The PDK used here is ASAP7 with modified .lib files: the timing, capacitance and power values were changed, while the .lef, .gds and wire RC files are unchanged. All results below are for the modified .lib, and differ from what the original PDK gives.

--- config.mk ---
export PLATFORM = asap7
export DESIGN_NAME = slave_port_flat
export DESIGN_NICKNAME = d
export VERILOG_FILES = /design/src/rtl/slave_port_if.sv /design/src/rtl/slave_port.sv /design/src/flat_wrapper.sv
export SDC_FILE = /design/constraint.sdc
export NUM_CORES = 1
export LEC_CHECK = 0
export BC_NLDM_LIB_FILES = /design/modified/asap7sc7p5t_AO_RVT_FF_nldm_211120.lib /design/modified/asap7sc7p5t_INVBUF_RVT_FF_nldm_220122.lib /design/modified/asap7sc7p5t_OA_RVT_FF_nldm_211120.lib /design/modified/asap7sc7p5t_SIMPLE_RVT_FF_nldm_211120.lib /design/modified/asap7sc7p5t_SEQ_RVT_FF_nldm_220123.lib
export BUFFER_PORTS_ARGS = -buffer_cell BUFx2_ASAP7_75t_R
export CORE_AREA = 1 1 9.1 9.3
export CORNER = BC
export DETAILED_ROUTE_END_ITERATION = 7
export DIE_AREA = 0 0 10.1 10.3
export HOLD_SLACK_MARGIN = 2.0
export PLACE_DENSITY_LB_ADDON = 0.3
export SYNTH_ARGS = -nofsm -noshare
export SYNTH_HDL_FRONTEND = slang
export SYNTH_SLANG_ARGS = --single-unit
export TNS_END_PERCENT = 100
--- constraint.sdc ---
# times in ps, capacitances in fF
create_clock -name clk -period 180 [get_ports clk]
set_input_delay 36 -clock clk [delete_from_list [all_inputs] [get_ports clk]]
set_output_delay 36 -clock clk [all_outputs]
set_load 5 [all_outputs]
--- src/rtl/slave_port_if.sv ---
// Serial-bus and local-memory signal bundle for slave_port; the slave modport is the endpoint's view,
// the master modport is the view of whatever drives the serial bus and models the memory.
interface slave_port_if #(
    parameter int ADDR_WIDTH = 12,
    parameter int DATA_WIDTH = 8
);
    logic                  swdata;
    logic                  smode;
    logic                  mvalid;
    logic                  srdata;
    logic                  svalid;
    logic [ADDR_WIDTH-1:0] daddr;
    logic [DATA_WIDTH-1:0] dwdata;
    logic                  dwen;
    logic                  dren;
    logic [DATA_WIDTH-1:0] drdata;
    logic                  drvalid;
    logic                  busy;
    logic                  dtimeout;

    modport slave (
        input  swdata, smode, mvalid, drdata, drvalid,
        output srdata, svalid, daddr, dwdata, dwen, dren, busy, dtimeout
    );

    modport master (
        output swdata, smode, mvalid, drdata, drvalid,
        input  srdata, svalid, daddr, dwdata, dwen, dren, busy, dtimeout
    );
endinterface

--- src/rtl/slave_port.sv ---
// Serial-bus slave endpoint: deserialises LSB-first address/write data, strobes local memory, serialises read data back.
// Optional read timeout enabled by defining SLAVE_PORT_TIMEOUT_EN (loads all-ones data after RD_TIMEOUT MEMRD cycles).
module slave_port #(
    parameter int ADDR_WIDTH = 12,
    parameter int DATA_WIDTH = 8,
    parameter int RD_TIMEOUT = 255
) (
    input  logic         clk,
    input  logic         rst,
    slave_port_if.slave  bus
);
    localparam int MAXW   = (ADDR_WIDTH > DATA_WIDTH) ? ADDR_WIDTH : DATA_WIDTH;
    localparam int CNT_W  = $clog2(MAXW) + 1;
    localparam int AIDX_W = (ADDR_WIDTH > 1) ? $clog2(ADDR_WIDTH) : 1;
    localparam int DIDX_W = (DATA_WIDTH > 1) ? $clog2(DATA_WIDTH) : 1;

    if (ADDR_WIDTH < 2 || DATA_WIDTH < 2 || RD_TIMEOUT < 1) begin : g_bad_cfg
        $error("slave_port: ADDR_WIDTH/DATA_WIDTH must be >= 2 and RD_TIMEOUT >= 1");
    end

    typedef enum logic [2:0] {
        IDLE,
        ADDR,
        WDATA,
        MEMRD,
        RDATA
    } state_t;

    state_t                r_state;
    state_t                w_state_nxt;
    logic [CNT_W-1:0]      r_cnt;
    logic [CNT_W-1:0]      w_cnt_nxt;
    logic [ADDR_WIDTH-1:0] r_daddr;
    logic [DATA_WIDTH-1:0] r_dwdata;
    logic [DATA_WIDTH-1:0] r_rdat;
    logic                  r_dwen;
    logic                  r_dren;
    logic                  r_dto;
    logic                  w_dwen_nxt;
    logic                  w_dren_nxt;
    logic                  w_dto_nxt;
    logic                  w_addr_we;
    logic                  w_wdat_we;
    logic                  w_rdat_ld;
    logic                  w_rdat_ones;
    logic                  w_expire;
    logic [AIDX_W-1:0]     w_aidx;
    logic [DIDX_W-1:0]     w_didx;

    assign w_aidx = r_cnt[AIDX_W-1:0];
    assign w_didx = r_cnt[DIDX_W-1:0];

`ifdef SLAVE_PORT_TIMEOUT_EN
    localparam int TO_W = $clog2(RD_TIMEOUT + 1);
    logic [TO_W-1:0] r_tcnt;

    // r_tcnt is the index of the current MEMRD cycle, the dren cycle being 0
    always_ff @(posedge clk or posedge rst) begin
        if (rst) begin
            r_tcnt <= '0;
        end else if (r_state != MEMRD) begin
            r_tcnt <= '0;
        end else begin
            r_tcnt <= r_tcnt + 1'b1;
        end
    end

    assign w_expire = (r_tcnt == TO_W'(RD_TIMEOUT - 1));
`else
    assign w_expire = 1'b0;
`endif

    always_ff @(posedge clk or posedge rst) begin
        if (rst) begin
            r_state <= IDLE;
            r_cnt   <= '0;
        end else begin
            r_state <= w_state_nxt;
            r_cnt   <= w_cnt_nxt;
        end
    end

    // Every path back to IDLE clears the counter, so IDLE always shifts into bit 0.
    always_comb begin
        w_state_nxt = r_state;
        w_cnt_nxt   = r_cnt;
        w_dwen_nxt  = 1'b0;
        w_dren_nxt  = 1'b0;
        w_dto_nxt   = 1'b0;
        w_addr_we   = 1'b0;
        w_wdat_we   = 1'b0;
        w_rdat_ld   = 1'b0;
        w_rdat_ones = 1'b0;
        case (r_state)
            IDLE: begin
                if (bus.mvalid) begin
                    w_addr_we   = 1'b1;
                    w_cnt_nxt   = CNT_W'(1);
                    w_state_nxt = ADDR;
                end
            end
            ADDR: begin
                if (!bus.mvalid) begin
                    w_cnt_nxt   = '0;
                    w_state_nxt = IDLE;
                end else begin
                    w_addr_we = 1'b1;
                    if (r_cnt == CNT_W'(ADDR_WIDTH - 1)) begin
                        w_cnt_nxt = '0;
                        if (bus.smode) begin
                            w_state_nxt = WDATA;
                        end else begin
                            w_dren_nxt  = 1'b1;
                            w_state_nxt = MEMRD;
                        end
                    end else begin
                        w_cnt_nxt = r_cnt + 1'b1;
                    end
                end
            end
            WDATA: begin
                if (!bus.mvalid) begin
                    w_cnt_nxt   = '0;
                    w_state_nxt = IDLE;
                end else begin
                    w_wdat_we = 1'b1;
                    if (r_cnt == CNT_W'(DATA_WIDTH - 1)) begin
                        w_cnt_nxt   = '0;
                        w_dwen_nxt  = 1'b1;
                        w_state_nxt = IDLE;
                    end else begin
                        w_cnt_nxt = r_cnt + 1'b1;
                    end
                end
            end
            MEMRD: begin
                // A response landing on the expiry cycle takes priority over the timeout
                if (bus.drvalid) begin
                    w_rdat_ld   = 1'b1;
                    w_cnt_nxt   = '0;
                    w_state_nxt = RDATA;
                end else if (w_expire) begin
                    w_rdat_ones = 1'b1;
                    w_dto_nxt   = 1'b1;
                    w_cnt_nxt   = '0;
                    w_state_nxt = RDATA;
                end
            end
            RDATA: begin
                if (r_cnt == CNT_W'(DATA_WIDTH - 1)) begin
                    w_cnt_nxt   = '0;
                    w_state_nxt = IDLE;
                end else begin
                    w_cnt_nxt = r_cnt + 1'b1;
                end
            end
            default: begin
                w_cnt_nxt   = '0;
                w_state_nxt = IDLE;
            end
        endcase
    end

    always_ff @(posedge clk or posedge rst) begin
        if (rst) begin
            r_daddr  <= '0;
            r_dwdata <= '0;
            r_rdat   <= '0;
            r_dwen   <= 1'b0;
            r_dren   <= 1'b0;
            r_dto    <= 1'b0;
        end else begin
            r_dwen <= w_dwen_nxt;
            r_dren <= w_dren_nxt;
            r_dto  <= w_dto_nxt;
            if (w_addr_we) begin
                r_daddr[w_aidx] <= bus.swdata;
            end
            if (w_wdat_we) begin
                r_dwdata[w_didx] <= bus.swdata;
            end
            if (w_rdat_ld) begin
                r_rdat <= bus.drdata;
            end else if (w_rdat_ones) begin
                r_rdat <= '1;
            end
        end
    end

    assign bus.daddr    = r_daddr;
    assign bus.dwdata   = r_dwdata;
    assign bus.dwen     = r_dwen;
    assign bus.dren     = r_dren;
    assign bus.dtimeout = r_dto;
    assign bus.busy     = (r_state != IDLE);
    assign bus.svalid   = (r_state == RDATA);
    assign bus.srdata   = (r_state == RDATA) & r_rdat[w_didx];
endmodule

--- src/flat_wrapper.sv ---
// flat-port wrapper written by rule: the top's interface ports become plain ports
module slave_port_flat 
#(
    parameter int ADDR_WIDTH = 12,
    parameter int DATA_WIDTH = 8,
    parameter int RD_TIMEOUT = 255
)
  (clk, rst, bus_swdata, bus_smode, bus_mvalid, bus_drdata, bus_drvalid, bus_srdata, bus_svalid, bus_daddr, bus_dwdata, bus_dwen, bus_dren, bus_busy, bus_dtimeout);
  slave_port_if #(.ADDR_WIDTH(ADDR_WIDTH), .DATA_WIDTH(DATA_WIDTH)) bus_i ();
  input  logic clk;
  input  logic rst;
  input wire logic [$bits(bus_i.swdata)-1:0] bus_swdata;
  input wire logic [$bits(bus_i.smode)-1:0] bus_smode;
  input wire logic [$bits(bus_i.mvalid)-1:0] bus_mvalid;
  input wire logic [$bits(bus_i.drdata)-1:0] bus_drdata;
  input wire logic [$bits(bus_i.drvalid)-1:0] bus_drvalid;
  output wire logic [$bits(bus_i.srdata)-1:0] bus_srdata;
  output wire logic [$bits(bus_i.svalid)-1:0] bus_svalid;
  output wire logic [$bits(bus_i.daddr)-1:0] bus_daddr;
  output wire logic [$bits(bus_i.dwdata)-1:0] bus_dwdata;
  output wire logic [$bits(bus_i.dwen)-1:0] bus_dwen;
  output wire logic [$bits(bus_i.dren)-1:0] bus_dren;
  output wire logic [$bits(bus_i.busy)-1:0] bus_busy;
  output wire logic [$bits(bus_i.dtimeout)-1:0] bus_dtimeout;
  assign bus_i.swdata = bus_swdata;
  assign bus_i.smode = bus_smode;
  assign bus_i.mvalid = bus_mvalid;
  assign bus_i.drdata = bus_drdata;
  assign bus_i.drvalid = bus_drvalid;
  assign bus_srdata = bus_i.srdata;
  assign bus_svalid = bus_i.svalid;
  assign bus_daddr = bus_i.daddr;
  assign bus_dwdata = bus_i.dwdata;
  assign bus_dwen = bus_i.dwen;
  assign bus_dren = bus_i.dren;
  assign bus_busy = bus_i.busy;
  assign bus_dtimeout = bus_i.dtimeout;
  slave_port #(.ADDR_WIDTH(ADDR_WIDTH), .DATA_WIDTH(DATA_WIDTH), .RD_TIMEOUT(RD_TIMEOUT)) u_core (.clk(clk), .rst(rst), .bus(bus_i));
endmodule
--- asap7_excerpts/config.mk ---
# Some lines of asap7/config.mk
# A value set with ?= is a default, which the design's own settings replace.
export DONT_USE_CELLS          = *x1p*_ASAP7* *xp*_ASAP7*
export DONT_USE_CELLS          += SDF* ICG*
export MIN_ROUTING_LAYER       ?= M2
export MIN_CLK_ROUTING_LAYER   ?= M4
export MAX_ROUTING_LAYER       ?= M7
--- asap7_excerpts/tech.lef ---
# Some lines of asap7/lef/asap7_tech_1x_201209.lef
LAYER M2
  TYPE ROUTING ;
  DIRECTION HORIZONTAL ;
  WIDTH 0.018 ;
  PITCH 0.045 0.036 ;
END M2
LAYER M3
  TYPE ROUTING ;
  DIRECTION VERTICAL ;
  PITCH 0.036 ;
  WIDTH 0.018 ;
END M3
LAYER M4
  TYPE ROUTING ;
  DIRECTION HORIZONTAL ;
  PITCH 0.048 ;
  WIDTH 0.024 ;
END M4
LAYER M5
  TYPE ROUTING ;
  DIRECTION VERTICAL ;
  PITCH 0.048 ;
  WIDTH 0.024 ;
END M5
LAYER M6
  TYPE ROUTING ;
  DIRECTION HORIZONTAL ;
  PITCH 0.064 ;
  WIDTH 0.032 ;
END M6
LAYER M7
  TYPE ROUTING ;
  DIRECTION VERTICAL ;
  PITCH 0.064 ;
  WIDTH 0.032 ;
  TYPE ROUTING ;
  DIRECTION VERTICAL ;
END M7
# Some lines of asap7/lef/asap7sc7p5t_28_R_1x_220121a.lef
SITE asap7sc7p5t
  CLASS CORE ;
  SIZE 0.054 BY 0.270 ;
END asap7sc7p5t
--- asap7_excerpts/setRC.tcl ---
# Some lines of asap7/setRC.tcl
# Resistance in kohm and capacitance in fF, per um of wire. Final timing uses extracted values instead.
set_layer_rc -layer M2 -resistance 4.62311E-02 -capacitance 1.84542E-01
set_layer_rc -layer M3 -resistance 3.63251E-02 -capacitance 1.53955E-01
set_layer_rc -layer M4 -resistance 2.03083E-02 -capacitance 1.89434E-01
set_layer_rc -layer M5 -resistance 1.93005E-02 -capacitance 1.71593E-01
set_layer_rc -layer M6 -resistance 1.18619E-02 -capacitance 1.76146E-01
set_layer_rc -layer M7 -resistance 1.25311E-02 -capacitance 1.47030E-01
set_wire_rc -signal -resistance 3.23151E-02 -capacitance 1.73323E-01
set_wire_rc -clock -resistance 5.13971E-02 -capacitance 1.44549E-01
--- asap7_excerpts/modified/cells.lib ---
/* Modified .lib (not the original ASAP7 values) */
/* Excerpt of the modified library that the flow read. Cells: for some kinds of gate, the type with
   the most instances after synthesis of run 1. Some cells of the worst setup path after synthesis
   of run 1 are included. Some of that path's arcs have their delay table, with only the index
   points near the path's slews and loads. Of an arc's conditions, only those that set its delay on
   the path are kept. The other tables are samples, cut to their first index points. Units and
   nominal conditions, the same in each file, are given once. Other cells, attributes and tables are
   omitted. */
/* /design/modified/asap7sc7p5t_AO_RVT_FF_nldm_211120.lib (modified) */
library (asap7sc7p5t_AO_RVT_FF_nldm_211120) {
  delay_model : table_lookup;
  capacitive_load_unit (1,ff);
  leakage_power_unit : "1pW";
  time_unit : "1ps";
  voltage_unit : "1V";
  nom_voltage : 0.77;
  lu_table_template (delay_template_7x7_x1) {
    variable_1 : input_net_transition;
    variable_2 : total_output_net_capacitance;
  }
  cell (AO21x1_ASAP7_75t_R) {
    area : 0.08748;
    leakage_power () {
      value : 92.6771;
    }
    pin (Y) {
      direction : output;
      function : "(A1 * A2) + (B)";
      timing () {
        related_pin : "A1";
        timing_sense : positive_unate;
        timing_type : combinational;
        cell_rise (delay_template_7x7_x1) {
          index_1 ("5, 10, 20");
          index_2 ("0.72, 1.44");
          values ( \
            "14.7666, 17.4907", \
            "15.818, 18.5466", \
            "17.5589, 20.3374" \
          );
        }
      }
    }
    pin (A1) {
      direction : input;
      capacitance : 0.657208;
    }
    pin (A2) {
      direction : input;
      capacitance : 0.672223;
    }
    pin (B) {
      direction : input;
      capacitance : 0.672531;
    }
  }
}
/* /design/modified/asap7sc7p5t_INVBUF_RVT_FF_nldm_220122.lib (modified) */
library (asap7sc7p5t_INVBUF_RVT_FF_nldm_211120) {
  lu_table_template (delay_template_7x7_x1) {
    variable_1 : input_net_transition;
    variable_2 : total_output_net_capacitance;
  }
  power_lut_template (power_template_7x7_x1) {
    variable_1 : input_transition_time;
    variable_2 : total_output_net_capacitance;
  }
  cell (BUFx2_ASAP7_75t_R) {
    area : 0.0729;
    leakage_power () {
      value : 203.53;
    }
    pin (Y) {
      direction : output;
      function : "A";
      timing () {
        related_pin : "A";
        timing_sense : positive_unate;
        timing_type : combinational;
        cell_rise (delay_template_7x7_x1) {
          index_1 ("5, 10");
          index_2 ("1.44, 2.88");
          values ( \
            "12.448, 14.6914", \
            "13.9437, 16.1814" \
          );
        }
      }
    }
    pin (A) {
      direction : input;
      capacitance : 0.640517;
    }
  }
  cell (INVx1_ASAP7_75t_R) {
    area : 0.04374;
    leakage_power () {
      value : 55.4475;
    }
    pin (Y) {
      direction : output;
      function : "!A";
      timing () {
        related_pin : "A";
        timing_sense : negative_unate;
        timing_type : combinational;
        cell_fall (delay_template_7x7_x1) {
          index_1 ("20, 40");
          index_2 ("1.44, 2.88, 5.76");
          values ( \
            "12.3954, 17.5179, 25.924", \
            "15.8804, 22.807, 33.2449" \
          );
        }
      }
      internal_power () {
        related_pin : "A";
        rise_power (power_template_7x7_x1) {
          index_1 ("5, 10");
          index_2 ("0.72, 1.44");
          values ( \
            "0.0952295, 0.0980776", \
            "0.0916897, 0.0934038" \
          );
        }
      }
    }
    pin (A) {
      direction : input;
      capacitance : 0.758925;
    }
  }
}
/* /design/modified/asap7sc7p5t_OA_RVT_FF_nldm_211120.lib (modified) */
library (asap7sc7p5t_OA_RVT_FF_nldm_211120) {
  lu_table_template (delay_template_7x7_x1) {
    variable_1 : input_net_transition;
    variable_2 : total_output_net_capacitance;
  }
  power_lut_template (power_template_7x7_x1) {
    variable_1 : input_transition_time;
    variable_2 : total_output_net_capacitance;
  }
  cell (OA211x2_ASAP7_75t_R) {
    area : 0.11664;
    pin (Y) {
      direction : output;
      function : "(A1 * B * C) + (A2 * B * C)";
      timing () {
        related_pin : "C";
        timing_sense : positive_unate;
        timing_type : combinational;
        when : "(A1 * A2 * B)";
        cell_fall (delay_template_7x7_x1) {
          index_1 ("10, 20, 40");
          index_2 ("1.44, 2.88");
          values ( \
            "37.5585, 41.3807", \
            "41.8562, 45.6848", \
            "51.1503, 54.9815" \
          );
        }
      }
    }
    pin (A1) {
      direction : input;
      capacitance : 0.541166;
    }
    pin (A2) {
      direction : input;
      capacitance : 0.570419;
    }
    pin (B) {
      direction : input;
      capacitance : 0.437017;
    }
    pin (C) {
      direction : input;
      capacitance : 0.447261;
    }
  }
  cell (OA21x2_ASAP7_75t_R) {
    area : 0.10206;
    leakage_power () {
      value : 275.856;
    }
    pin (Y) {
      direction : output;
      function : "(A1 * B) + (A2 * B)";
      internal_power () {
        related_pin : "B";
        when : "(!A1 * A2)";
        rise_power (power_template_7x7_x1) {
          index_1 ("5, 10");
          index_2 ("1.44, 2.88, 5.76");
          values ( \
            "0.223311, 0.233645, 0.245161", \
            "0.217243, 0.226891, 0.23902" \
          );
        }
      }
    }
    pin (A1) {
      direction : input;
      capacitance : 0.618357;
    }
    pin (A2) {
      direction : input;
      capacitance : 0.64849;
    }
    pin (B) {
      direction : input;
      capacitance : 0.636321;
    }
  }
}
/* /design/modified/asap7sc7p5t_SIMPLE_RVT_FF_nldm_211120.lib (modified) */
library (asap7sc7p5t_SIMPLE_RVT_FF_nldm_250407) {
  lu_table_template (delay_template_7x7) {
    variable_1 : input_net_transition;
    variable_2 : total_output_net_capacitance;
  }
  cell (AND2x2_ASAP7_75t_R) {
    area : 0.08748;
    cell_leakage_power : 107.84;
    leakage_power () {
      value : 107.84;
    }
    pin (Y) {
      direction : output;
      function : "(A * B)";
    }
    pin (A) {
      direction : input;
      capacitance : 0.576838;
    }
    pin (B) {
      direction : input;
      capacitance : 0.588551;
    }
  }
  cell (AND3x1_ASAP7_75t_R) {
    area : 0.08748;
    pin (Y) {
      direction : output;
      function : "(A * B * C)";
      timing () {
        related_pin : "C";
        timing_sense : positive_unate;
        timing_type : combinational;
        cell_fall (delay_template_7x7) {
          index_1 ("5, 10");
          index_2 ("2.88, 5.76, 11.52");
          values ( \
            "22.4846, 31.4842, 49.2464", \
            "24.727, 33.7296, 51.5061" \
          );
        }
      }
    }
    pin (A) {
      direction : input;
      capacitance : 0.666388;
    }
    pin (B) {
      direction : input;
      capacitance : 0.624696;
    }
    pin (C) {
      direction : input;
      capacitance : 0.658325;
    }
  }
  cell (NAND2x1_ASAP7_75t_R) {
    area : 0.08748;
    cell_leakage_power : 180.366;
    leakage_power () {
      value : 180.366;
    }
    pin (Y) {
      direction : output;
      function : "(!A) + (!B)";
      timing () {
        related_pin : "A";
        timing_sense : negative_unate;
        timing_type : combinational;
        cell_rise (delay_template_7x7) {
          index_1 ("5, 10, 20");
          index_2 ("0.72, 1.44");
          values ( \
            "10.2365, 12.8795", \
            "12.4001, 15.0588", \
            "16.2285, 19.392" \
          );
        }
      }
    }
    pin (A) {
      direction : input;
      capacitance : 1.07898;
    }
    pin (B) {
      direction : input;
      capacitance : 1.08055;
    }
  }
  cell (NOR2x1_ASAP7_75t_R) {
    area : 0.08748;
    cell_leakage_power : 57.3411;
    leakage_power () {
      value : 57.3411;
    }
    pin (Y) {
      direction : output;
      function : "(!A * !B)";
      timing () {
        related_pin : "A";
        timing_sense : negative_unate;
        timing_type : combinational;
        cell_rise (delay_template_7x7) {
          index_1 ("5, 10, 20");
          index_2 ("0.72, 1.44");
          values ( \
            "6.0407, 7.72253", \
            "7.12574, 8.86125", \
            "8.52362, 10.5928" \
          );
        }
      }
    }
    pin (A) {
      direction : input;
      capacitance : 1.10033;
    }
    pin (B) {
      direction : input;
      capacitance : 1.11523;
    }
  }
  cell (OR3x1_ASAP7_75t_R) {
    area : 0.08748;
    cell_leakage_power : 89.5522;
    leakage_power () {
      value : 89.5522;
    }
    pin (Y) {
      direction : output;
      function : "(A) + (B) + (C)";
    }
    pin (A) {
      direction : input;
      capacitance : 0.568715;
    }
    pin (B) {
      direction : input;
      capacitance : 0.533473;
    }
    pin (C) {
      direction : input;
      capacitance : 0.562253;
    }
  }
  cell (OR4x1_ASAP7_75t_R) {
    area : 0.10206;
    pin (Y) {
      direction : output;
      function : "(A) + (B) + (C) + (D)";
      timing () {
        related_pin : "B";
        timing_sense : positive_unate;
        timing_type : combinational;
        cell_fall (delay_template_7x7) {
          index_1 ("10, 20, 40");
          index_2 ("0.72, 1.44, 2.88");
          values ( \
            "19.2549, 21.4978, 25.1646", \
            "20.9244, 23.1617, 26.8302", \
            "23.9274, 26.2517, 29.9757" \
          );
        }
      }
    }
    pin (A) {
      direction : input;
      capacitance : 0.571529;
    }
    pin (B) {
      direction : input;
      capacitance : 0.533871;
    }
    pin (C) {
      direction : input;
      capacitance : 0.532731;
    }
    pin (D) {
      direction : input;
      capacitance : 0.548485;
    }
  }
  cell (TIEHIx1_ASAP7_75t_R) {
    area : 0.04374;
    cell_leakage_power : 1.25403;
    leakage_power () {
      value : 1.25403;
    }
    pin (H) {
      direction : output;
      function : "1";
    }
  }
}
/* /design/modified/asap7sc7p5t_SEQ_RVT_FF_nldm_220123.lib (modified) */
library (asap7sc7p5t_SEQ_RVT_FF_nldm_220123) {
  lu_table_template (delay_template_7x7) {
    variable_1 : input_net_transition;
    variable_2 : total_output_net_capacitance;
  }
  power_lut_template (passive_power_template_7x1) {
    variable_1 : input_transition_time;
  }
  cell (DFFASRHQNx1_ASAP7_75t_R) {
    area : 0.37908;
    leakage_power () {
      value : 356.555;
    }
    pin (QN) {
      direction : output;
      function : "IQN";
      timing () {
        related_pin : "CLK";
        timing_sense : non_unate;
        timing_type : rising_edge;
        cell_rise (delay_template_7x7) {
          index_1 ("5, 10, 20");
          index_2 ("2.88, 5.76, 11.52");
          values ( \
            "43.5271, 52.6244, 68.0996", \
            "44.9634, 54.0588, 69.5688", \
            "47.5086, 56.6069, 72.1111" \
          );
        }
      }
    }
    pin (CLK) {
      direction : input;
      capacitance : 0.573593;
      internal_power () {
        when : "(!D * !RESETN * !SETN * !QN)";
        rise_power (passive_power_template_7x1) {
          index_1 ("5, 10");
          values ( \
            "0.284325, 0.280211" \
          );
        }
      }
    }
    pin (D) {
      direction : input;
      capacitance : 0.710709;
    }
    pin (RESETN) {
      direction : input;
      capacitance : 0.915316;
    }
    pin (SETN) {
      direction : input;
      capacitance : 1.32748;
    }
    ff (IQN,IQNN) {
      clear : "!SETN";
      clocked_on : "CLK";
      next_state : "!D";
      preset : "!RESETN";
    }
  }
}
# results with the modified .lib
; Word level (Yosys, flattened, before mapping)
; Cells that the tools add are included.
; Widths: inputs -> output; s select.
[totals]
regBits = 38
output_inout_bits = 26
wordCells = 65
[op_classes]
addsub = 1
n_lt_le_gt_ge = 4
n_eq_ne = 9
mux = 36
n_bitwise = 1
n_reduce_logical = 7
[ops]
columns = operator, count
row1 = $mux 5, 6
row2 = $pmux 5 s5, 1
row3 = $mux 3, 6
row4 = $mux 1, 16
row5 = $pmux 3 s5, 1
row6 = $bwmux 12, 1
row7 = $bwmux 8, 1
row8 = $mux 8, 1
row9 = $eq 3x2->1 const B, 2
row10 = $add 5x1->5 const B, 1
row11 = $eq 5x3->1 const B, 1
row12 = $eq 5x4->1 const B, 1
row13 = $lt 4x5->1 const B, 1
row14 = $demux 1 s4, 1
row15 = $ge 4x1->1 const B, 1
row16 = $lt 3x4->1 const B, 1
row17 = $ne 2x2->1 const B, 2
row18 = $bmux 1 s3, 1
row19 = $demux 1 s3, 1
row20 = $eq 3x1->1 const B, 1
row21 = $eq 3x3->1 const B, 1
row22 = $ge 3x1->1 const B, 1
row23 = $logic_not 3->1, 1
row24 = $ne 3x2->1 const B, 1
row25 = 6 further kinds, 7

; Logic depth before layout (Yosys ltp)
; Gate-level depths: netlist of run 1.
[logic_depth]
ltp_word = 5
depth_mapped = 7
ltp_nobuf = 4

; Worst setup path after synthesis of run 1
; OpenSTA, ideal clock, no wires.
[synth_path]
kind = flip-flop to output port
start = register u_core.r_cnt[0]
end = output port bus_srdata
arrival_time_ps = 169.4
required_ps = 144.0
path_slack_ps = -25.4
stages_incl_launch_ff = 5
cell_sequence = DFFASRHQNx1 -> INVx1 -> OA211x2 -> OR4x1 -> AND3x1
[synth_via]
elab_chain_len = 3
[synth_rtl]
columns = item, line_no
row1 = "start, declared", slave_port.sv:31  ; logic [CNT_W-1:0] r_cnt;
row2 = "start signal, assigned", slave_port.sv:79  ; r_cnt <= w_cnt_nxt;
row3 = $bmux 1 s3, slave_port.sv:197  ; assign bus.srdata = (r_state == RDATA) & r_rdat[w_didx];
row4 = $mux 1 (not written as such), slave_port.sv:197
row5 = $and 1x1->1, slave_port.sv:197
row6 = "end, declared", flat_wrapper.sv:17  ; output wire logic [$bits(bus_i.srdata)-1:0] bus_srdata;
; Every way passes these cells. The select of a mux whose other input is x is not followed.

; Final worst setup path of run 1
[layout_path]
start = register u_core.r_cnt[1]
end = output port bus_srdata
; Same word-level chain as after synthesis.

; The excerpt's cells in the synthesized netlist of run 1
[synth_cells_by_type]
columns = cell, count, total_area_um2
row1 = INVx1, 41, 1.793
row2 = DFFASRHQNx1, 38, 14.405
row3 = OA21x2, 26, 2.654
row4 = OR3x1, 19, 1.662
row5 = NAND2x1, 18, 1.575
row6 = NOR2x1, 15, 1.312
row7 = BUFx2, 14, 1.021
row8 = AND2x2, 9, 0.787
row9 = AND3x1, 9, 0.787
row10 = OR4x1, 8, 0.816
row11 = OA211x2, 5, 0.583
row12 = AO21x1, 5, 0.437
row13 = TIEHIx1, 1, 0.044
row14 = other types (19), 34, 4.024
row15 = total, 242, 31.901

; Slew, load and delay along the worst setup path after synthesis of run 1
; OpenSTA, ideal clock, no wires.
[synth_launch]
kind = flip-flop to output port
launch_clock_arrival_ps = 0.0
[synth_path_arcs]
columns = cell, pins, edges, input_transition_ps, load_fF, arc_delay_ps, t_out_ps
row1 = DFFASRHQNx1, CLK to QN, rise to rise, 0.0, 3.54, 44.2, 44.2
row2 = INVx1, A to Y, rise to fall, 29.3, 5.28, 27.8, 71.9
row3 = OA211x2, C to Y, fall to fall, 37.8, 0.53, 47.7, 119.6
row4 = OR4x1, B to Y, fall to fall, 12.0, 0.65, 19.4, 139.0
row5 = AND3x1, C to Y, fall to fall, 7.8, 5.00, 30.4, 169.4
[synth_path_end]
arrival_time_ps = 169.4
required_ps = 144.0
path_slack_ps = -25.4

# results with the modified .lib
==> key figures, run 1 <==
Status
  • Status: complete, but fails checks
  • Failing checks: negative setup slack

Clock tree
  • CTS root buffer: BUFx2
  • Htree depth: 2
  • Post-cts hold buffer count: 0
  • CTS tree: done
  • TritonCTS Buffers: 5
  • Clk sink count: 38
  • Clock transition at path regs: 24 ps
  • Later-pin clock latency in the skew report: 38 ps
  • Clock buffer depth: 2

Synthesis
  • Post-synthesis simple-gate area fraction: 0.271
  • Primary FF master, synth: DFFASRHQNx1
  • Netlist Area Pre-Place: 31.9 sq um
  • Ys async rst share: 1.00
  • Register area share after synthesis: 0.452
  • Area leader, netlist: DFFASRHQNx1
  • Flops & latches, synth: 38
  • Xor/xnor cell area share of the yosys netlist: 0
  • Synth cell types: 32
  • Synth top cells by count: INVx1 (41), DFFASRHQNx1 (38), OA21x2 (26), OR3x1 (19), NAND2x1 (18)
  • Synth warnings: 1
  • Compound-cell area share of the yosys netlist: 0.171
  • Top-count cell post-synth: INVx1
  • Largest family of logic cells by synthesized area: simple AND/OR/NAND/NOR gates
  • Post-synthesis adder-cell area fraction: 0
  • Synth Instances: 242
  • Synth area leaders: DFFASRHQNx1 (45%), OA21x2 (8.3%), INVx1 (5.6%), OR3x1 (5.2%), NAND2x1 (4.9%)
  • Mean Syn Cell Area: 0.132 sq um
  • Yosys top cell area share: 0.452

GRT
  • Total Routing Usage GR: 0.0786
  • GRT overflow: 0
  • Pin count of the biggest net entering global routing: 39
  • Vias in the first global route: 2430
  • First-pass GRT wire length: 1.08 mm

Setup path
  • Crit path capture type: output port
  • CP Launch Type: register
  • Worst-path fanout max: 4
  • Critical path class: reg2out
  • CP Data Required Time: 144 ps
  • Crit path DAT: 204 ps

Route
  • DR vias: 2510
  • Residual DRC: 0
  • Detail Route Antenna Nets: 0
  • M2 WL: 224 um
  • WL M3: 343 um
  • Routed WL per cell: 1.53 um
  • DR pass1 iterations: 4
  • Post-Route WL: 651 um
  • Avg Vias per Cell: 5.89
  • DR WL M4: 67 um
  • DR iter-0 viols: 47

Floorplanning
  • I/O Pins: 40
  • Number of cell rows: 30
  • Initial core utilization: 0.489
  • DIE WIDTH: 10.1 um
  • DIE HEIGHT: 10.3 um
  • Placeable Area: 65.2 sq um
  • Die area: 104 sq um

Layout
  • Final std cells w/o fill: 426
  • Layout cell share with drive strength beyond 1: 0.459
  • # nets final: 381
  • Fill count: 331
  • Area Growth Syn to Fin: 40.0%
  • Antenna Cells: 0

Placement
  • Post-Place Cells: 401
  • Dpl hpwl: 466 um
  • GP Congestion: 0.524
  • Number of port buffers: 38
  • Pre-CTS setup slack: -24.3 ps

STA
  • Peak Freq: 4160 MHz
  • Final Hold Vio Count: 0
  • Actual slew at the worst max-slew pin: 98.1 ps
  • Final setup fails: 25
  • Max Clock Skew: 3.10 ps
  • Period utilization: 1.33
  • Slack of the critical path: -60.1 ps
  • Min cycle time layout: 240 ps
  • Fin Hold WS: 15.4 ps
  • RSZ-0062 raised after global routing: yes
  • Slew headroom: 0.693
  • Slew Limit Fails: 0

Power
  • Power after layout: 1.77 mW
  • Leak Pwr: 52.0 nW
  • Maximum vdd drop: 0.00814 V
  • Power per cell area: 39600 nW/um^2

Run
  • Max_cap viols: 0

Worst hold path
  • Hold crit path type: in2reg
## placed cells by master, fill, tap and decap left out, types with 4 or more instances in the layout
cell | Yosys | layout
DFFASRHQNx1 | 38 | 38
AND3x1 | 9 | 6
OR2x2 | 4 | 4
OR4x1 | 8 | 6
OA211x2 | 5 | 5
OAI21x1 | 6 | 6
OR3x1 | 19 | 19
NOR2x1 | 15 | 14
BUFx3 | 1 | 42
AND4x1 | 4 | 4
BUFx6f | 2 | 19
AND3x4 | 1 | 4
AO21x1 | 5 | 4
INVx1 | 41 | 37
BUFx2 | 14 | 40
TIEHIx1 | 1 | 38
NAND2x2 | 0 | 4
AND2x4 | 1 | 7
OA21x2 | 26 | 26
INVx2 | 0 | 4
NAND2x1 | 18 | 14
## timing repair
item / CTS / global route
endpoints found under the setup margin: 35 / 36
cloned: 0 / 1
endpoints found under the hold margin: 0 / 0
setup buffers: 11 / 12
pin swaps: 23 / 24
resized for setup: 27 / 14
## per-layer routing
layer  track usage  vias up  share of wire
M4          0.0287       20           0.10
M5          0.0187        0          0.025
M1               -     1010              -
M7               0        -              0
M6               0        0              0
M2           0.163     1348           0.34
M3           0.170      132           0.53
## path summary, 6_finish.rpt
check | start | to | slack [ps] | cells after the start
min in group asynchronous | rst | u_core.bus.dwdata[6] | 24 | 3
worst max register to register | u_core.r_state[1] | u_core.r_cnt[2] | -25 | 6
worst max-delay path | u_core.r_cnt[1] | bus_srdata | -60 | 6
worst min register to register | u_core.r_rdat[2] | u_core.r_rdat[2] | 55 | 2
worst min-delay path | bus_drdata[2] | u_core.r_rdat[2] | 15 | 2
max in group asynchronous | rst | u_core.r_state[0] | 128 | 3
## logic make-up after synthesis
group | count (synthesis)
other cells | 2
buf+inv | 59
flops | 38
compound gates | 50
simple gates | 93
## report_power, final
group | leakage (nW) | internal, mW | switching [mW]
clock | 0.712 | 0.0414 | 0.107
sequential | 8.08 | 0.371 | 0.0654
combinational | 43.2 | 0.569 | 0.617
total | 52.0 | 0.981 | 0.789
## stage by stage
step / utilization / TNS, ps / cell area [sq um]
after floorplan: - / -39.2 / 34.1
after global placement: 0.629 / -155 / 41.0
after detailed placement: 0.629 / -184 / 41.0
after CTS: 0.666 / -459 / 43.4
after global routing: 0.685 / -517 / 44.7
final: 0.685 / -412 / 44.7
## state kept, by name, indices dropped and copies added, names as in the netlist
register,flops
u_core.r_rdat,8
u_core.r_cnt,5
u_core.bus.dwen,1
u_core.bus.daddr,12
u_core.bus.dwdata,8
u_core.bus.dren,1
u_core.r_state,3
## critical path, cell delays in order, from the launching register on
cell and delay [ps]:
DFFASRHQNx1 44, BUFx3 17, NAND2x1 8, OA211x2 37, OR4x1 21, AND3x4 25, BUFx6f 14
## area by class of cell
type / count / area (sq um) / share of cell area
multi-input combinational: 144 / 15.3 / 0.341
sequential: 38 / 14.4 / 0.322
timing repair buffer: 98 / 9.23 / 0.207
inverter: 41 / 1.85 / 0.0414
tap: 60 / 1.75 / 0.0392
tie: 39 / 1.71 / 0.0382
clock buffer: 6 / 0.481 / 0.0108
No activity file was read; power rests on OpenSTA's default activity.
==> inputs of run 2 (changes only) <==
- ABC_AREA: default -> 1
- CORE_AREA: 1 1 9.1 9.3 -> 1 1 9.5 9.7
- DIE_AREA: 0 0 10.1 10.3 -> 0 0 10.5 10.7
- PLACE_DENSITY_LB_ADDON: 0.3 -> 0.08
# results with the modified .lib
==> run 2 against run 1 <==
Compared with the run above:
- the flow still finishes with violations (negative setup slack)
- sequential power is 4.6% higher
- worst hold slack got worse by 8.6 ps
- setup slack better by 21 ps
- largest cell class unchanged
==> key figures, run 2 <==
Route
  • Detail Route Antenna Nets: 0
  • DR vias: 2343
  • Residual DRC: 0
  • Max Used Layer: M5
  • DR iter-0 viols: 17
  • Routed WL per cell: 1.40 um
  • DR pass1 iterations: 2
  • M2 WL: 228 um
  • DR WL M4: 42 um
  • Avg Vias per Cell: 5.45
  • Post-Route WL: 602 um
  • WL M3: 316 um

STA
  • Slack of the critical path: -38.7 ps
  • Actual slew at the worst max-slew pin: 91.3 ps
  • RSZ-0062 raised after global routing: yes
  • Max Clock Skew: 3.25 ps
  • Setup TNS: -56.8 ps
  • Final Hold Vio Count: 0
  • Slew headroom: 0.715
  • Period utilization: 1.21
  • Min cycle time layout: 219 ps
  • Peak Freq: 4570 MHz
  • Slew Limit Fails: 0
  • Final setup fails: 8

Layout
  • # nets final: 381
  • Final core utilization: 0.631
  • Antenna Cells: 0
  • Most frequent cells in the layout: NOR2x1 (53), BUFx2 (42), DFFASRHQNx1 (38), TIEHIx1 (38)
  • Layout cell share with drive strength beyond 1: 0.345
  • Area Growth Syn to Fin: 26.3%
  • Commonest non-fill, non-tap cell in the layout: NOR2x1
  • Max reg flops: 12

Clock tree
  • Later-pin clock latency in the skew report: 39 ps
  • Clk sink count: 38
  • Clock buffer depth: 2
  • CTS tree: done
  • TritonCTS Buffers: 5
  • CTS root buffer: BUFx2
  • Clock transition at path regs: 27 ps
  • Htree depth: 2
  • Post-cts hold buffer count: 0

Power
  • Power share of the combinational group: 0.614
  • Flop pwr share: 0.286
  • Internal power: 0.754 mW
  • Power per cell area: 35800 nW/um^2
  • Maximum vdd drop: 0.00748 V
  • Leak Pwr: 44.2 nW
  • Switching Fraction: 0.526
  • NetSw: 0.838 mW
  • Power share of the clock group: 0.100

Setup path
  • CP Launch Type: register
  • Crit path capture type: output port
  • CP Data Required Time: 144 ps
  • Critical path class: reg2out
  • Crit path DAT: 183 ps
  • Worst-path fanout max: 6

Floorplanning
  • DIE WIDTH: 10.5 um
  • Initial core utilization: 0.499
  • I/O Pins: 40
  • Placeable Area: 70.5 sq um
  • Number of cell rows: 31
  • DIE HEIGHT: 10.7 um
  • Die area: 112 sq um

Placement
  • Dpl hpwl: 477 um
  • Number of port buffers: 38
  • GP Congestion: 0.522

Synthesis
  • Netlist Area Pre-Place: 35.2 sq um
  • Area leader, netlist: DFFASRHQNx1
  • Synth warnings: 1
  • Ys async rst share: 1.00
  • Flops & latches, synth: 38
  • Register area share after synthesis: 0.409
  • Synth area leaders: DFFASRHQNx1 (41%), NOR2x1 (14%), AOI21x1 (4.6%), NOR2x2 (4.6%), NOR3x1 (4.6%)
  • Mean Syn Cell Area: 0.134 sq um
  • Top-count cell post-synth: NOR2x1
  • Synth top cells by count: NOR2x1 (56), DFFASRHQNx1 (38), INVx1 (35), NAND2x1 (16), AOI21x1 (14)
  • Primary FF master, synth: DFFASRHQNx1
  • Synth cell types: 26
  • Synth Instances: 262
  • Yosys top cell area share: 0.409

GRT
  • Total Routing Usage GR: 0.0704
  • Pin count of the biggest net entering global routing: 39
  • First-pass GRT wire length: 1.01 mm
  • Vias in the first global route: 2222
  • GRT overflow: 0

Status
  • Status: complete, but fails checks
  • Failing checks: negative setup slack

Worst hold path
  • Hold crit path type: in2reg

Run
  • Max_cap viols: 0
run 2: timing repair:
item / 4_1_cts / 5_1_grt
pin swaps: 3 / 12
resized for setup: 10 / 10
setup endpoints to repair: 3 / 16
setup buffers: 8 / 9
run 2: power by group through the flow:
stage | clock, mW | sequential [mW] | combinational, mW
4_1_cts | 0.165 | 0.460 | 0.945
5_1_grt | 0.174 | 0.465 | 1.02
2_1_floorplan | 0 | 0.461 | 0.756
3_5_place_dp | 0 | 0.472 | 0.887
6_report | 0.159 | 0.456 | 0.977
3_3_place_gp | 0 | 0.471 | 0.882
run 2: logic make-up (layout without fill, tap and decap cells):
group / Yosys count / in the layout / synth area share
AND/OR/NAND/NOR: 123 / 123 / 0.356
buffers and inverters: 59 / 128 / 0.106
AO/OA/AOI/OAI: 38 / 38 / 0.117
flip-flops: 38 / 38 / 0.409
other: 2 / 39 / 0.00248
XOR/XNOR: 2 / 2 / 0.00911
run 2: worst max-delay path: stages (launching register included):
cell and delay [ps]:
DFFASRHQNx1 44, BUFx6f 18, INVx6 9, NOR2x2 8, INVx2 9, OAI21x1 15
NOR3x1 14, NOR3x1 9, BUFx3 17
run 2: metal layers:
metal / up-vias / track usage
M7: - / 0
M6: 0 / 0
M4: 21 / 0.0249
M3: 82 / 0.152
M5: 0 / 0.0176
M1: 975 / -
M2: 1265 / 0.147
run 2: per-stage QoR:
stage	setup slack (ps)	std cells	instance area, sq um	power, mW	hold slack [ps]
final	-38.7	430	44.5	1.59	6.87
after global routing	-46.5	430	44.5	1.66	4.16
after CTS	-39.1	421	43.4	1.57	5.67
after detailed placement	0.212	406	42.0	1.36	40.7
after global placement	2.98	406	42.0	1.35	40.1
after floorplan	-1.61	299	36.9	1.22	37.4
run 2: area by class of cell:
cell class,count,area [sq um]
clock buffer,7,0.510
clock inverter,1,0.0729
fill,414,26.0
inverter,47,2.48
multi-input combinational,163,17.3
sequential,38,14.4
tap,62,1.81
tie,39,1.71
timing repair buffer,73,6.23
run 2: final timing paths:
check | startpoint | to | slack [ps] | cells past startpoint
hold reg to reg | u_core.r_rdat[4] | u_core.r_rdat[4] | 41 | 1
hold / removal | bus_drdata[4] | u_core.r_rdat[4] | 7 | 3
max in group asynchronous | rst | u_core.bus.dren | 131 | 3
setup reg to reg | u_core.r_cnt[1] | u_core.r_cnt[4] | -5 | 8
setup / recovery | u_core.r_cnt[0] | bus_srdata | -39 | 8
min in group asynchronous | rst | u_core.bus.dwdata[3] | 25 | 3
==> inputs of run 3 (changes only) <==
- SKIP_LAST_GASP: default -> 1
# results with the modified .lib
==> run 3 against run 2 <==
Compared with the run above:
- the flow still finishes with violations (negative setup slack)
- power is 0.42% lower
- routed wire length is 0.17% higher
- via count is 0.34% lower
- sequential share of layout area is 0.11 points higher
- setup slack worse by 0.29 ps
- clock power hardly changed
- register-to-register slack hardly changed
- largest cell class unchanged
- highest routed layer unchanged
==> key figures, run 3 (same netlist as run 2, synthesis figures left out) <==
Status
  • Status: complete, but fails checks
  • Failing checks: negative setup slack

STA
  • Slew Limit Fails: 0
  • Final Hold Vio Count: 0
  • Setup TNS: -58.2 ps
  • Final setup fails: 9
  • Peak Freq: 4570 MHz
  • Fin Hold WS: 6.62 ps
  • Slew headroom: 0.715
  • Period utilization: 1.22
  • Slack of the critical path: -39.0 ps
  • RSZ-0062 raised after global routing: yes
  • Min cycle time layout: 219 ps
  • Max Clock Skew: 3.66 ps
  • Actual slew at the worst max-slew pin: 91.2 ps

Layout
  • Antenna Cells: 0
  • Fill count: 419
  • # nets final: 381
  • Commonest non-fill, non-tap cell in the layout: NOR2x1
  • Max reg flops: 12
  • Final Cell Area: 44.3 sq um
  • Register Area: 14.4 sq um
  • Area of the multi-input gates: 17.2 sq um
  • Final core utilization: 0.629
  • Layout cell share with drive strength beyond 1: 0.337
  • Most frequent cells in the layout: NOR2x1 (53), BUFx2 (42), DFFASRHQNx1 (38), TIEHIx1 (38), INVx1 (35)
  • Area Growth Syn to Fin: 25.9%

Setup path
  • Critical-path top delay cell: DFFASRHQNx1
  • Worst Reg-to-Reg Cells: 8
  • CP Data Required Time: 144 ps
  • Crit Reg-Reg Startpoint: u_core.r_cnt[1]
  • CP startpoint: u_core.r_cnt[0]
  • Max incr delay on CP: 44 ps
  • CP Launch Type: register
  • Crit path top cell by count: NOR3x1
  • Crit path DAT: 183 ps
  • Crit path capture type: output port
  • Worst-path fanout max: 6
  • Cell Chain, Critical Path: BUFx6f, INVx6, NOR2x2, INVx2, OAI21x1, NOR3x1, NOR3x1, BUFx3
  • Critical path class: reg2out

Clock tree
  • Htree depth: 2
  • CTS tree: done
  • Clock buffer depth: 2
  • Clock transition at path regs: 27 ps
  • CTS root buffer: BUFx2
  • TritonCTS Buffers: 5
  • Clk sink count: 38
  • Later-pin clock latency in the skew report: 39 ps

Route
  • DR pass1 iterations: 2
  • Residual DRC: 0
  • Post-Route WL: 603 um
  • M2 WL: 232 um
  • Detail Route Antenna Nets: 0
  • WL M3: 315 um
  • Routed WL per cell: 1.40 um
  • Avg Vias per Cell: 5.43
  • DR vias: 2335
  • DR iter-0 viols: 11
  • DR WL M4: 42 um

Power
  • Leak Pwr: 43.8 nW
  • Power per cell area: 35800 nW/um^2
  • Maximum vdd drop: 0.00748 V

Placement
  • GP Congestion: 0.522
  • Dpl hpwl: 477 um
  • Number of port buffers: 38
  • Post-DP Area: 42.0 sq um

GRT
  • Total Routing Usage GR: 0.0704
  • Pin count of the biggest net entering global routing: 39
  • Vias in the first global route: 2222
  • GRT overflow: 0
  • First-pass GRT wire length: 1.01 mm

Worst hold path
  • Hold Path Cell Cnt: 3
  • Hold crit path type: in2reg
  • Hold path startpoint: bus_drdata[4]

Floorplanning
  • DIE HEIGHT: 10.7 um
  • Initial core utilization: 0.499
  • DIE WIDTH: 10.5 um
  • Number of cell rows: 31
  • I/O Pins: 40
  • Placeable Area: 70.5 sq um
  • Die area: 112 sq um

Run
  • Max_cap viols: 0
## run 3: cell types whose count changed in the layout (fill, tap and decap cells not counted)
cell	previous run	this run
INVx3	6	5
INVx2	7	5
INVx1	32	35
OR2x2	3	4
OR2x6	1	0
## run 3: metal layers
metal	vias up	part of all wire	track usage
M1	975	-	-
M2	1249	0.38	0.147
M3	90	0.52	0.153
M4	21	0.070	0.0249
M5	0	0.022	0.0168
M6	0	0	0
M7	-	0	0
## run 3: repair_timing
action                     4_1_cts  5_1_grt
setup endpoints to repair        3       16
pin swaps                        2       10
hold buffers                     0        0
gates resized for setup          9        6
setup buffers                    8        9
## run 3: worst paths after layout
| path | to | slack, ps |
|---|---|---|
| worst max-delay path | bus_srdata | -39 |
| worst min-delay path | u_core.r_rdat[4] | 7 |
| worst max register to register | u_core.r_cnt[4] | -4 |
| worst min register to register | u_core.r_rdat[4] | 41 |
| max in group asynchronous | u_core.bus.dren | 132 |
| min in group asynchronous | u_core.bus.dwdata[3] | 25 |
## run 3: critical path: cells and delay by family (launching register included)
kind | cells | cell delay [ps]
buffers and inverters | 4 | 53
and+or+nand+nor | 3 | 30
AOI/OAI and AO/OA | 1 | 15
DFF | 1 | 44
## run 3: where the power goes
group          internal, mW  switching, mW  total, mW
clock                0.0439          0.116      0.160
combinational         0.332          0.637      0.969
sequential            0.374         0.0812      0.456
total                 0.751          0.834       1.59
## run 3: final cells by class
class	instances	area share
Multi-Input combinational cell	163	0.388
Clock inverter	1	0.00164
Tap cell	62	0.0408
Sequential cell	38	0.325
Clock buffer	7	0.0115
Tie cell	39	0.0385
Inverter	47	0.0546
Timing Repair Buffer	73	0.140
## run 3: through the flow
step	power (mW)	setup slack [ps]	std cells
2_1_floorplan	1.22	-1.61	299
3_3_place_gp	1.35	2.98	406
3_5_place_dp	1.36	0.212	406
4_1_cts	1.57	-39.1	421
5_1_grt	1.65	-46.5	430
6_report	1.59	-39.0	430
